==> src/rtl/spi_wave.sv <==
// spi_wave: SPI mode-0 (CPOL=0, CPHA=0, MSB first) slave receiver.
// Oversamples SCK/SSEL/MOSI on clk and deserialises WORD_BITS-bit words.
//
// Ports:
//   clk         system clock, rising edge
//   rst_n       asynchronous active-low reset
//   enable      high = receiver active; low = SCK ignored, bit counter cleared
//   SCK         SPI clock from master (asynchronous)
//   MOSI        serial data from master (asynchronous)
//   SSEL        active-low chip select (asynchronous)
//   DATA_OUT    last complete word; MSB was first on the wire
//   DATA_READY  one-clk pulse marking a DATA_OUT update

module spi_wave #(
    parameter int WORD_BITS   = 16,
    parameter int SYNC_STAGES = 3
) (
    input  logic                 clk,
    input  logic                 rst_n,
    input  logic                 enable,
    input  logic                 SCK,
    input  logic                 MOSI,
    input  logic                 SSEL,
    output logic [WORD_BITS-1:0] DATA_OUT,
    output logic                 DATA_READY
);

    localparam int            CW   = $clog2(WORD_BITS);
    localparam logic [CW-1:0] LAST = CW'(WORD_BITS - 1);

    // Index 0 is the newest sample; the highest index is the oldest.
    logic [SYNC_STAGES-1:0] sck_sync;
    logic [SYNC_STAGES-1:0] ssel_sync;
    // MOSI is one stage shorter than SCK so the data bit is already settled
    // when the matching SCK rise reaches the edge detector.
    logic [SYNC_STAGES-2:0] mosi_sync;

    logic [WORD_BITS-1:0] shift_reg;
    logic [CW-1:0]        bit_cnt;

    logic sck_rise;
    logic ssel_active;
    logic mosi_bit;
    logic accept;

    // Only the rising SCK edge matters for a receive-only mode-0 slave, so
    // the falling-edge decode is not built.
    assign sck_rise    = (sck_sync[SYNC_STAGES-1] == 1'b0) && (sck_sync[SYNC_STAGES-2] == 1'b1);
    assign ssel_active = ~ssel_sync[SYNC_STAGES-1];
    assign mosi_bit    = mosi_sync[SYNC_STAGES-2];
    assign accept      = sck_rise && ssel_active && enable;

    always_ff @(posedge clk or negedge rst_n) begin
        if (!rst_n) begin
            sck_sync  <= '0;
            ssel_sync <= '1;
            mosi_sync <= '0;
        end else begin
            sck_sync  <= {sck_sync[SYNC_STAGES-2:0], SCK};
            ssel_sync <= {ssel_sync[SYNC_STAGES-2:0], SSEL};
            mosi_sync <= {mosi_sync[SYNC_STAGES-3:0], MOSI};
        end
    end

    always_ff @(posedge clk or negedge rst_n) begin
        if (!rst_n) begin
            shift_reg  <= '0;
            bit_cnt    <= '0;
            DATA_OUT   <= '0;
            DATA_READY <= 1'b0;
        end else begin
            DATA_READY <= 1'b0;
            if (!ssel_active || !enable) begin
                // Deselect or disable discards any partial word.
                bit_cnt <= '0;
            end else if (accept) begin
                shift_reg <= {shift_reg[WORD_BITS-2:0], mosi_bit};
                if (bit_cnt == LAST) begin
                    DATA_OUT   <= {shift_reg[WORD_BITS-2:0], mosi_bit};
                    DATA_READY <= 1'b1;
                    bit_cnt    <= '0;
                end else begin
                    bit_cnt <= bit_cnt + 1'b1;
                end
            end
        end
    end

endmodule

==> config.mk <==
export PLATFORM = asap7
export DESIGN_NAME = spi_wave
export DESIGN_NICKNAME = d
export VERILOG_FILES = /design/src/rtl/spi_wave.sv
export SDC_FILE = /design/constraint.sdc
export NUM_CORES = 1
export LEC_CHECK = 0
export BUFFER_PORTS_ARGS = -buffer_cell BUFx2_ASAP7_75t_R
export CAP_MARGIN = 25
export CORE_ASPECT_RATIO = 0.8
export CORE_UTILIZATION = 50
export CORNER = TC
export DETAILED_ROUTE_END_ITERATION = 12
export GPL_TIMING_DRIVEN = 0
export PLACE_DENSITY = 0.82
export SLEW_MARGIN = 15
export SYNTH_ARGS = -nofsm -noshare
export SYNTH_HDL_FRONTEND = slang
export SYNTH_SLANG_ARGS = --single-unit
==> constraint.sdc <==
# times in ps, capacitances in fF
create_clock -name clk -period 650 [get_ports clk]
set_input_delay 65 -clock clk [delete_from_list [all_inputs] [get_ports clk]]
set_output_delay 65 -clock clk [all_outputs]
set_load 0.5 [all_outputs]
Word-level counts from Yosys, hierarchy flattened
Index checks and enable logic that the tools add are counted.
- logic and storage cells: 26
- output and inout bits: 17
- flip-flop bits (word level): 44
- input bits: 6
- mux-type cells: 6
- eq/ne operators: 1
- bitwise operators: 3
- $add $sub $neg: 1
- reductions and logical operators: 8
- operators by type and width (kind ; count):
    4-bit 2-to-1 mux ; 3
    4-bit by 1-bit adder with 4-bit output, second input constant ; 1
    4-bit == test, second input constant ; 1
    1-bit logical AND ; 3
    1-bit 2-to-1 mux ; 3
    1-bit inverter ; 3
    3-bit AND reduction ; 1
    2-bit AND reduction ; 1
    2-bit nonzero test ; 1
    1-bit logical NOT ; 1
    1-bit logical OR ; 1

Longest topological paths before layout
Gate-level depths: netlist (run 1).
- depth after elaboration: 6
- gate-level depth with buffers: 5
- gate-level depth less buffers: 3

Worst setup path before layout (run 1)
OpenSTA, ideal clock, no wires.
- path kind: reg2reg
- start: register bit_cnt[1]
- end: register DATA_OUT[15]
- data required time: 641.5 ps
- setup slack: 417.7 ps
- arrival: 223.8 ps
- cell stages (with the launch flop): 5
- clock period less this slack: 232.3 ps
- cells stage by stage: DFFASRHQNx1 > OR4x2 > BUFx6f > OR5x1 > OA21x2
- longest elaborated chain between the ends: 2
- RTL lines (element ; line ; source):
    start: declaration ; 39 ; logic [CW-1:0] bit_cnt;
    start signal: assignment ; 83 ; bit_cnt <= bit_cnt + 1'b1;
    4-bit == test ; 78 ; if (bit_cnt == LAST) begin
    3-bit AND reduction (no line) ; n/a ;
    end signal: assignment ; 79 ; DATA_OUT <= {shift_reg[WORD_BITS-2:0], mosi_bit};
    end: declaration ; 24 ; output logic [WORD_BITS-1:0] DATA_OUT,
Every way passes these cells.
A chain may end at the register's enable or synchronous reset.

Worst setup path in the final report (run 1)
- start: register bit_cnt[1]
- end: register DATA_OUT[7]
The elaborated chain is that of the path after synthesis.

==> results of run 1 <==
==> routing by layer <==
layer / GRT usage [%] / vias up
M7: 0 / -
M6: 0 / 0
M5: 2.08 / 0
M4: 2.60 / 16
M3: 11.6 / 94
M2: 15.4 / 1091
M1: - / 734
==> critical path: stages (launching register included) <==
cell and delay [ps]:
DFFASRHQNx1_ASAP7_75t_R 89, NOR3x1_ASAP7_75t_R 21, AND5x1_ASAP7_75t_R 66, BUFx3_ASAP7_75t_R 39
OA21x2_ASAP7_75t_R 25
==> stage by stage <==
step / utilization [%] / cell area [um^2] / std cells
finish: 63.5 / 34.7 / 309
CTS: 63.1 / 34.5 / 306
floorplan: - / 30.7 / 228
global route: 63.5 / 34.7 / 309
global placement: 61.8 / 33.8 / 298
detailed placement: 61.8 / 33.8 / 298
==> cell usage after synthesis (all sizes together) <==
cell type,n
AND2,2
AND3,3
AND4,15
AND5,2
AO21,2
AO31,2
AOI21,15
BUF,16
DFFASRHQN,44
INV,43
NAND2,1
NOR2,1
NOR3,1
OA21,16
OR3,2
OR4,2
OR5,17
TIEHI,1
==> worst max path at each step <==
| stage | to | slack, ps | cells past startpoint |
|---|---|---|---|
| after detailed placement | shift_reg[3] | 395 | 6 |
| after floorplan | DATA_OUT[15] | 418 | 4 |
| after CTS | DATA_OUT[8] | 394 | 4 |
| after global placement | shift_reg[1] | 395 | 6 |
| after global routing | DATA_OUT[8] | 385 | 4 |
| final | DATA_OUT[7] | 391 | 4 |
==> layout make-up <==
type	count	area [um^2]	share of cell area [%]
flip-flops and latches	44	16.7	48.1
multi-input cells	81	8.94	25.8
tie cells	44	1.92	5.55
inverters	43	1.88	5.42
repair buffers	25	1.82	5.25
well taps	48	1.40	4.04
plain buffers	16	1.33	3.83
clock buffers	7	0.642	1.85
clock inverters	1	0.0729	0.210
==> cells by family (layout without fill, tap and decap cells) <==
kind of cell / count (synthesis) / in the layout
AO/OA/AOI/OAI: 35 / 35
AND/OR/NAND/NOR: 46 / 46
buffers and inverters: 59 / 92
flip-flops: 44 / 44
other: 1 / 44
==> what timing repair did <==
| item | in CTS | in global routing |
|---|---|---|
| setup endpoints to repair | 0 | 0 |
| hold buffers | 0 | 3 |
| hold endpoints to repair | 0 | 3 |
==> report_power, final <==
part           switching (mW)  internal [mW]
sequential            0.00272         0.0598
combinational         0.00909        0.00358
clock                  0.0249         0.0164
==> impl_results.md, run 1 <==
- Post-CTS resize count: 0
- Number of pins with negative max-slew slack in the final report: 0
- Syn. warnings: 1
- Die Outline Area: 92.3 um^2
- Part of the Yosys area used for sequential elements: 57.8%
- Synth top area share: 57.8%
- Average detailed-routed wire length per instance: 1.50 um
- Count of state elements after synthesis: 44
- Maxcap violations: 0
- Count of routing violations after the opening detailed-route iteration: 61
- Power per Cell Area: 3360 nW/um^2
- Number of cell rows: 24
- Hold slack: 19.8 ps
- Hold_sp: SSEL
- Via count of the first global-routing pass: 1,661
- Global-route wire length before repair: 753 um
- Depth of the worst register-to-register path: 4
- Detailed Place HPWL: 342 um
- Worst-case clock buffer depth: 2
- Net count reported at finish: 266
- Critical path class: reg2reg
- Synthesized-area fraction occupied by xor and xnor cells: 0%
- CTS tree: built
- Max Clock Freq: 3.86 GHz
- Pin count of the biggest net entering global routing: 45
- Fraction of layout instances using a drive strength above 1: 26.8%
- Wire length on M2: 179 um
- Port Buf Inserts: 22
- Hold Crit Depth: 2
- Synthesized-area fraction occupied by and/or/nand/nor cells: 17.0%
- Antenna cell count: 0
- Final-report hold violation count: 0
- Leading post-synthesis cells by cell area: DFFASRHQNx1_ASAP7_75t_R 58%, OR5x1_ASAP7_75t_R 6.9%, INVx1_ASAP7_75t_R 6.5%, AOI21x1_ASAP7_75t_R 6.1%, OA21x2_ASAP7_75t_R 5.7%
- I/O pin count: 23
- Clock Pin Slew Worst Setup and Hold Paths: 38 ps
- Post-route fraction of the period consumed by the critical path: 39.9%
- Leakage power of the design: 24.7 nW
- Time the final worst path needs with I/O delays and setup: 259 ps
- Total Power Consumption: 0.116 mW
- Post-route DRC: 0
- Placer's final routability congestion estimate: 0.524
- Destination of the worst register-to-register timing path: DATA_OUT[7]
- Horizontal extent of the die: 10.5 um
- Worst-Margin Slew: 193 ps
- Adder-cell share of the synthesized area: 0%
- Area growth from synthesis to layout: 20.2%
- Floorplan Core Area: 54.6 um^2
- Number of different library cells in the post-synthesis netlist: 21
- Worst slew margin: 39.8%
- Data required, critical path: 688 ps
- GRT overflow: 0
- Crit path launch type: flop
- Crit path from: bit_cnt[1]
- Gate Count Post-Synth: 185
- Share of the synthesized area in compound gates (AO/OA/AOI/OAI): 13.9%
- Final setup violating endpoints: 0
- Count of vias placed by the detailed router: 1,935
- Peak ir drop on the vdd network: 0.881 mV
- Maximum fanout encountered on the critical timing path: 10
- Endpoint type of the worst setup path: flop
- Number of buffers created by CTS: 5
- Post-Route Skew: 5.22 ps
- Via-to-Cell Ratio: 6.26
- DIE HEIGHT: 8.80 um
- Post-route ant nets: 0
- Internal reg-to-reg setup slack: 391 ps
- GRT Total Usage: 6.41%
- RSZ-0062 raised after global routing: no
- Clock latency on the worst-skew pair: 55 ps
- Dominant combinational cell family by area after synthesis: simple AND/OR/NAND/NOR gates
- Classification of the worst-slack hold path: in2reg
- Uppermost layer routed: M5
- Data arrival time of the worst path: 297 ps
- End of the worst hold path: ssel_sync[0]
- Netlist area before placement: 28.9 um^2
- Total negative slack: 0 ps
- Number of fill cells: 305
- Worst setup slack after layout: 391 ps
- Initial standard-cell utilization of the core: 52.9%
- Avg Inst Size Synth: 0.156 um^2
- Count of H-tree levels built during CTS: 2
- Number of detailed-route iterations in the first pass: 2
- Dominant cell type by area after synthesis: DFFASRHQNx1_ASAP7_75t_R
- Reg-to-reg startpoint: bit_cnt[1]
- Status: finished clean
- Largest register FFs: 16
- Total routed wirelength: 465 um
- Most frequent cells in the layout: 44 x DFFASRHQNx1_ASAP7_75t_R, 44 x TIEHIx1_ASAP7_75t_R, 44 x BUFx2_ASAP7_75t_R
- Worst slack at placement: 395 ps
- Wire length on M4: 54 um
- Total M3 wirelength after detailed routing: 218 um
- Total setup buffers inserted after CTS: 0
- CTS sink cnt: 44
- CTS root buffer: BUFx2_ASAP7_75t_R
Power figures use the tool's default switching activity.
==> run 2, diff against run 1 <==
==> constraint.sdc (replaced) <==
# times in ps, capacitances in fF
create_clock -name clk -period 240 [get_ports clk]
set_input_delay 24 -clock clk [delete_from_list [all_inputs] [get_ports clk]]
set_output_delay 24 -clock clk [all_outputs]
set_load 0.5 [all_outputs]
==> run 2 against run 1 <==
The run now ends with setup timing unresolved. Final cell count up 3.9%. Sequential share of layout area fell by 1.6 points. Setup slack worse by 390 ps. Critical path type unchanged. Critical endpoint unchanged. Highest routed layer unchanged.
==> impl_results.md, run 2 (synthesis results as in run 1) <==
- Time the final worst path needs with I/O delays and setup: 243 ps (-16.0 ps)
- GRT Total Usage: 6.60% (+0.19 points)
- Hold slack: 11.2 ps (-8.57 ps)
- CTS sink cnt: 44 (unchanged)
- Maximum fanout encountered on the critical timing path: 10 (unchanged)
- Total routed wirelength: 478 um (+2.8%)
- Peak ir drop on the vdd network: 2.39 mV (+170%)
- Violations in the final reports: setup timing
- Average detailed-routed wire length per instance: 1.49 um (-1.0%)
- Wire length on M4: 52 um (-3.7%)
- Number of pins with negative max-slew slack in the final report: 0 (unchanged)
- Seq pwr share: 53.1% (-0.6 points)
- Crit path launch type: flop
- Worst setup slack after layout: -3.17 ps (-394 ps)
- Ordered cell list for the critical path: BUFx6f > OR4x2 > BUFx6f > OR5x1 > OA21x2
- Number of cell rows: 24 (unchanged)
- Endpoint type of the worst setup path: flop
- Clock Pin Slew Worst Setup and Hold Paths: 41 ps (+2 ps)
- Logic gate share of total power: 11.6% (+0.7 points)
- Post-route DRC: 0 (unchanged)
- Most numerous cell on the critical path: BUFx6f_ASAP7_75t_R
- Worst-case clock buffer depth: 2 (unchanged)
- Via count of the first global-routing pass: 1,721 (+3.6%)
- Post-route cell area: 35.9 um^2 (+3.4%)
- Number of fill cells: 305 (unchanged)
- Critical path class: reg2reg
- Power per Cell Area: 8890 nW/um^2 (+160%)
- Post-route ant nets: 0 (unchanged)
- Maxcap violations: 0 (unchanged)
- I/O pin count: 23 (unchanged)
- Slowest cell on the critical path: DFFASRHQNx1_ASAP7_75t_R
- Post-Route Skew: 5.27 ps (+0.0504 ps)
- Count of vias placed by the detailed router: 1,980 (+2.3%)
- Count of routing violations after the opening detailed-route iteration: 59 (-3.3%)
- Antenna cell count: 0 (unchanged)
- Clock network power share: 35.3% (about the same)
- Final setup violating endpoints: 2 (+2)
- Post-Place Cells: 298 (unchanged)
- Detailed Place HPWL: 342 um (unchanged)
- Placer's final routability congestion estimate: 0.524 (unchanged)
- Worst slew margin: 39.5% (-0.28 points)
- Wire length on M2: 186 um (+3.9%)
- Die Outline Area: 92.3 um^2 (unchanged)
- Most frequent cells in the layout: 50 x BUFx2_ASAP7_75t_R, 44 x DFFASRHQNx1_ASAP7_75t_R, 44 x TIEHIx1_ASAP7_75t_R
- DIE HEIGHT: 8.80 um (unchanged)
- Worst-Margin Slew: 194 ps (+0.883 ps)
- Post-route fraction of the period consumed by the critical path: 101% (+61 points)
- Initial standard-cell utilization of the core: 52.9% (unchanged)
- Horizontal extent of the die: 10.5 um (unchanged)
- Total M3 wirelength after detailed routing: 226 um (+3.7%)
- Post-route core utilization: 65.7% (+2.1 points)
- Fraction of layout instances using a drive strength above 1: 30.4% (+3.6 points)
- Power Internal: 0.218 mW (+170%)
- Number of detailed-route iterations in the first pass: 3 (+1)
- Port Buf Inserts: 22 (unchanged)
- Pin count of the biggest net entering global routing: 45 (unchanged)
- Worst slack at placement: -7.16 ps (-402 ps)
- Floorplan Core Area: 54.6 um^2 (unchanged)
- Placement-stage cell area: 33.8 um^2 (unchanged)
- Switching power share of the total: 31.7% (+0.17 points)
- CTS tree: built
- Global-route wire length before repair: 777 um (+3.2%)
- Via-to-Cell Ratio: 6.17 (-1.5%)
- Buf+Inv Stages, Crit Path: 2 (+1)
- Net count reported at finish: 278 (+4.5%)
- CTS root buffer: BUFx2_ASAP7_75t_R
- Clock latency on the worst-skew pair: 55 ps (about the same)
- Post-Layout Cell Count: 321 (+3.9%)
- Family with the most delay on the worst path: simple AND/OR/NAND/NOR gates
- Sw Pwr: 0.101 mW (+180%)
- Area growth from synthesis to layout: 24.2%
- Number of buffers created by CTS: 5 (unchanged)
- Classification of the worst-slack hold path: in2async
- Leakage power of the design: 26.3 nW (+6.8%)
- Maximum cell stage delay along the critical path: 67 ps (-22 ps)
- Status: finished with violations
- Data required, critical path: 291 ps (-397 ps)
- Data arrival time of the worst path: 295 ps (-3 ps)
- Final-report hold violation count: 0 (unchanged)
- RSZ-0062 raised after global routing: yes
- Count of H-tree levels built during CTS: 2 (unchanged)
- GRT overflow: 0 (unchanged)
- Largest register FFs: 16 (unchanged)
- Max Clock Freq: 4.11 GHz (+6.6%)
- Commonest non-fill, non-tap cell in the layout: BUFx2_ASAP7_75t_R
## run 2: power groups by stage
stage | sequential (mW) | clock [mW] | combinational, mW
global placement | 0.175 | 0 | 0.0329
detailed placement | 0.175 | 0 | 0.0333
floorplan | 0.174 | 0 | 0.0242
CTS | 0.169 | 0.114 | 0.0359
finish | 0.169 | 0.113 | 0.0368
global route | 0.170 | 0.119 | 0.0394
## run 2: layer usage
layer	vias up	share of wire (%)	global-route usage, %
M7	-	0	0
M6	0	0	0
M5	0	2.7	2.08
M4	16	11	2.51
M3	106	47	12.2
M2	1100	39	15.8
M1	758	-	-
## run 2: path summary, 6_finish.rpt
| path | from | to | slack (ps) | cells after the start |
|---|---|---|---|---|
| setup reg to reg | bit_cnt[0] | DATA_OUT[7] | -3 | 5 |
| hold reg to reg | sck_sync[0] | sck_sync[1] | 45 | 1 |
| min in group clk | SSEL | ssel_sync[0] | 13 | 4 |
| hold / removal | rst_n | DATA_OUT[10] | 11 | 2 |
| setup / recovery | bit_cnt[0] | DATA_OUT[7] | -3 | 5 |
| max in group asynchronous | rst_n | ssel_sync[1] | 135 | 2 |
## run 2: worst register-to-register path, stage by stage, from the launching register on
cell and delay, ps:
DFFASRHQNx1_ASAP7_75t_R 67, BUFx6f_ASAP7_75t_R 25, OR4x2_ASAP7_75t_R 55, BUFx6f_ASAP7_75t_R 26, OR5x1_ASAP7_75t_R 49, OA21x2_ASAP7_75t_R 20
## run 2: metrics by stage
| step | power, mW | setup TNS, ps |
|---|---|---|
| after floorplan | 0.198 | 0 |
| after global placement | 0.208 | -28.6 |
| after detailed placement | 0.208 | -64.0 |
| after CTS | 0.319 | 0 |
| after global routing | 0.328 | -30.9 |
| final | 0.319 | -4.78 |
## run 2: repair_timing
action	CTS	global route
hold buffers	9	1
pin swaps	1	2
setup buffers	1	5
gates resized for setup	1	1
hold endpoints to repair	3	3
setup endpoints to repair	10	20
## run 2: cell type report
class	count	area, um^2	share of cell area, %
Clock inverter	1	0.0729	0.203
Tap cell	48	1.40	3.90
Tie cell	44	1.92	5.37
Timing Repair Buffer	38	2.86	7.97
Inverter	43	1.88	5.25
Multi-Input combinational cell	81	9.11	25.4
Clock buffer	7	0.642	1.79
Sequential cell	44	16.7	46.5
Buffer	15	1.28	3.58
==> run 3, diff against run 2 <==
--- a/config.mk
+++ b/config.mk
@@ -7,12 +7,14 @@
 export LEC_CHECK = 0
 export BUFFER_PORTS_ARGS = -buffer_cell BUFx2_ASAP7_75t_R
 export CAP_MARGIN = 25
+export CELL_PAD_IN_SITES_DETAIL_PLACEMENT = 1
+export CELL_PAD_IN_SITES_GLOBAL_PLACEMENT = 1
 export CORE_ASPECT_RATIO = 0.8
-export CORE_UTILIZATION = 50
+export CORE_UTILIZATION = 48
 export CORNER = TC
 export DETAILED_ROUTE_END_ITERATION = 12
 export GPL_TIMING_DRIVEN = 0
-export PLACE_DENSITY = 0.82
+export PLACE_DENSITY = 0.92
 export SLEW_MARGIN = 15
 export SYNTH_ARGS = -nofsm -noshare
 export SYNTH_HDL_FRONTEND = slang
==> run 3 against run 2 <==
The run ends with hold timing unresolved. Final cell count fell by 1.2%. Setup slack gained 7.7 ps. Clock skew is 0.73 ps lower. Sequential cell count unchanged. Sequential share of layout area rose by 0.44 points. Critical path type unchanged.
==> impl_results.md, run 3 (synthesis results as in run 1) <==
- Number of detailed-route iterations in the first pass: 2 (-1)
- RSZ-0062 raised after global routing: no
- Post-route core utilization: 60.9% (-4.8 points)
- Detailed Place HPWL: 389 um (+14%)
- Post-Route Skew: 4.55 ps (-0.727 ps)
- Post-route fraction of the period consumed by the critical path: 98.1% (-3.2 points)
- Fraction of layout instances using a drive strength above 1: 28.8% (-1.6 points)
- Data arrival time of the worst path: 274 ps (-20 ps)
- Violations in the final reports: hold timing
- Final setup violating endpoints: 0 (-2)
- Maximum fanout encountered on the critical timing path: 10 (unchanged)
- CTS root buffer: BUFx2_ASAP7_75t_R
- CTS sink cnt: 44 (unchanged)
- Time the final worst path needs with I/O delays and setup: 235 ps (-7.75 ps)
- Port Buf Inserts: 22 (unchanged)
- Status: finished with violations
- Horizontal extent of the die: 10.7 um (+1.7%)
- Worst slew margin: 37.3% (-2.2 points)
- CTS tree: built
- Pin count of the biggest net entering global routing: 45 (unchanged)
- Clock latency on the worst-skew pair: 54 ps (about the same)
- GRT Total Usage: 7.46% (+0.86 points)
- DIE HEIGHT: 8.94 um (+1.6%)
- Worst-case clock buffer depth: 2 (unchanged)
- Crit path launch type: flop
- Worst slack at placement: -7.73 ps (-0.571 ps)
- Net count reported at finish: 273 (-1.8%)
- Commonest non-fill, non-tap cell in the layout: BUFx2_ASAP7_75t_R
- Floorplan Core Area: 58.3 um^2 (+6.8%)
- Internal reg-to-reg setup slack: 5 ps (+8 ps)
- Average detailed-routed wire length per instance: 1.71 um (+15%)
- Critical path class: reg2reg
- Depth of the worst register-to-register path: 5 (unchanged)
- Number of pins with negative max-slew slack in the final report: 0 (unchanged)
- Antenna cell count: 0 (unchanged)
- Largest register FFs: 16 (unchanged)
- Leakage power of the design: 25.7 nW (-2.6%)
- Hold slack: -2.21 ps (-13.5 ps)
- Count of H-tree levels built during CTS: 2 (unchanged)
- Worst setup slack after layout: 4.57 ps (+7.75 ps)
- Worst-Margin Slew: 201 ps (+6.92 ps)
- Total negative slack: 0 ps (+4.78 ps)
- Maxcap violations: 0 (unchanged)
- Clock Pin Slew Worst Setup and Hold Paths: 37 ps (-4 ps)
- Total routed wirelength: 541 um (+13%)
- Final-report hold violation count: 7 (+7)
- GRT overflow: 0 (unchanged)
- I/O pin count: 23 (unchanged)
- Data required, critical path: 279 ps (-13 ps)
- Post-route ant nets: 0 (unchanged)
- Number of buffers created by CTS: 5 (unchanged)
- Most frequent cells in the layout: 48 x BUFx2_ASAP7_75t_R, 44 x DFFASRHQNx1_ASAP7_75t_R, 44 x TIEHIx1_ASAP7_75t_R
- Classification of the worst-slack hold path: in2async
- Post-route DRC: 0 (unchanged)
- Via count of the first global-routing pass: 1,865 (+8.4%)
- Power per Cell Area: 9010 nW/um^2 (+1.4%)
- Peak ir drop on the vdd network: 2.41 mV (+0.87%)
- Total Power Consumption: 0.320 mW (+0.43%)
- Via-to-Cell Ratio: 6.36 (+3.1%)
- Initial standard-cell utilization of the core: 49.5% (-3.4 points)
- Global-route wire length before repair: 886 um (+14%)
- Max Clock Freq: 4.25 GHz (+3.3%)
- Die Outline Area: 95.3 um^2 (+3.3%)
- Count of vias placed by the detailed router: 2,015 (+1.8%)
- Crit path from: bit_cnt[0]
- Placer's final routability congestion estimate: 0.552 (+5.2%)
- Number of cell rows: 25 (+4.2%)
- Area growth from synthesis to layout: 23.0%
- Endpoint type of the worst setup path: flop
- Destination of the worst register-to-register timing path: DATA_OUT[8]
- Count of routing violations after the opening detailed-route iteration: 27 (-54%)
- Reg-to-reg startpoint: bit_cnt[0]
run 3: changes by cell type in the layout (fill, tap and decap cells not counted), sizes merged:
cell,delta
BUF,-5
INV,-1
run 3: where the power goes:
group          internal, mW  switching (mW)
Combinational        0.0109          0.0259
Sequential            0.162         0.00755
Clock                0.0492          0.0646
Total                 0.222          0.0980
run 3: area by class of cell:
class / instances / area [um^2]
flip-flops and latches: 44 / 16.7
multi-input cells: 81 / 9.11
inverters: 43 / 1.88
well taps: 50 / 1.46
tie cells: 44 / 1.92
fillers: 440 / 22.8
plain buffers: 15 / 1.31
clock buffers: 7 / 0.714
repair buffers: 33 / 2.43
run 3: critical path: stages (launching register included):
cell and delay, ps:
DFFASRHQNx1_ASAP7_75t_R 66, BUFx6f_ASAP7_75t_R 25, NOR3x1_ASAP7_75t_R 18, AND5x2_ASAP7_75t_R 55, BUFx6f_ASAP7_75t_R 28, OA21x2_ASAP7_75t_R 22
run 3: per-stage QoR:
stage | std cells | area [um^2]
after CTS | 318 | 35.5
after detailed placement | 300 | 33.8
after floorplan | 228 | 30.7
after global routing | 317 | 35.5
final | 317 | 35.5
after global placement | 300 | 33.8
run 3: metal layers:
layer / routed length, um / GRT usage [%] / up-vias / part of all wire (%)
M7: 0 / 0 / - / 0
M6: 0 / 0 / 0 / 0
M5: 13 / 2.05 / 0 / 2.4
M4: 51 / 2.71 / 14 / 9.4
M3: 271 / 14.9 / 112 / 50
M2: 205 / 16.8 / 1142 / 38
M1: - / - / 747 / -
run 3: timing repair:
action	in CTS	in global routing
pin swaps	1	0
hold buffers	9	0
setup buffers	2	0
resized for setup	1	2
setup endpoints to repair	10	19
hold endpoints to repair	3	0
run 3: worst max path at each step:
| stage | to | slack (ps) |
|---|---|---|
| final | DATA_OUT[8] | 5 |
| after detailed placement | DATA_OUT[10] | -8 |
| after CTS | DATA_OUT[10] | 0.7 |
| after floorplan | DATA_OUT[15] | 8 |
| after global routing | DATA_OUT[8] | 2 |
| after global placement | DATA_OUT[8] | -5 |
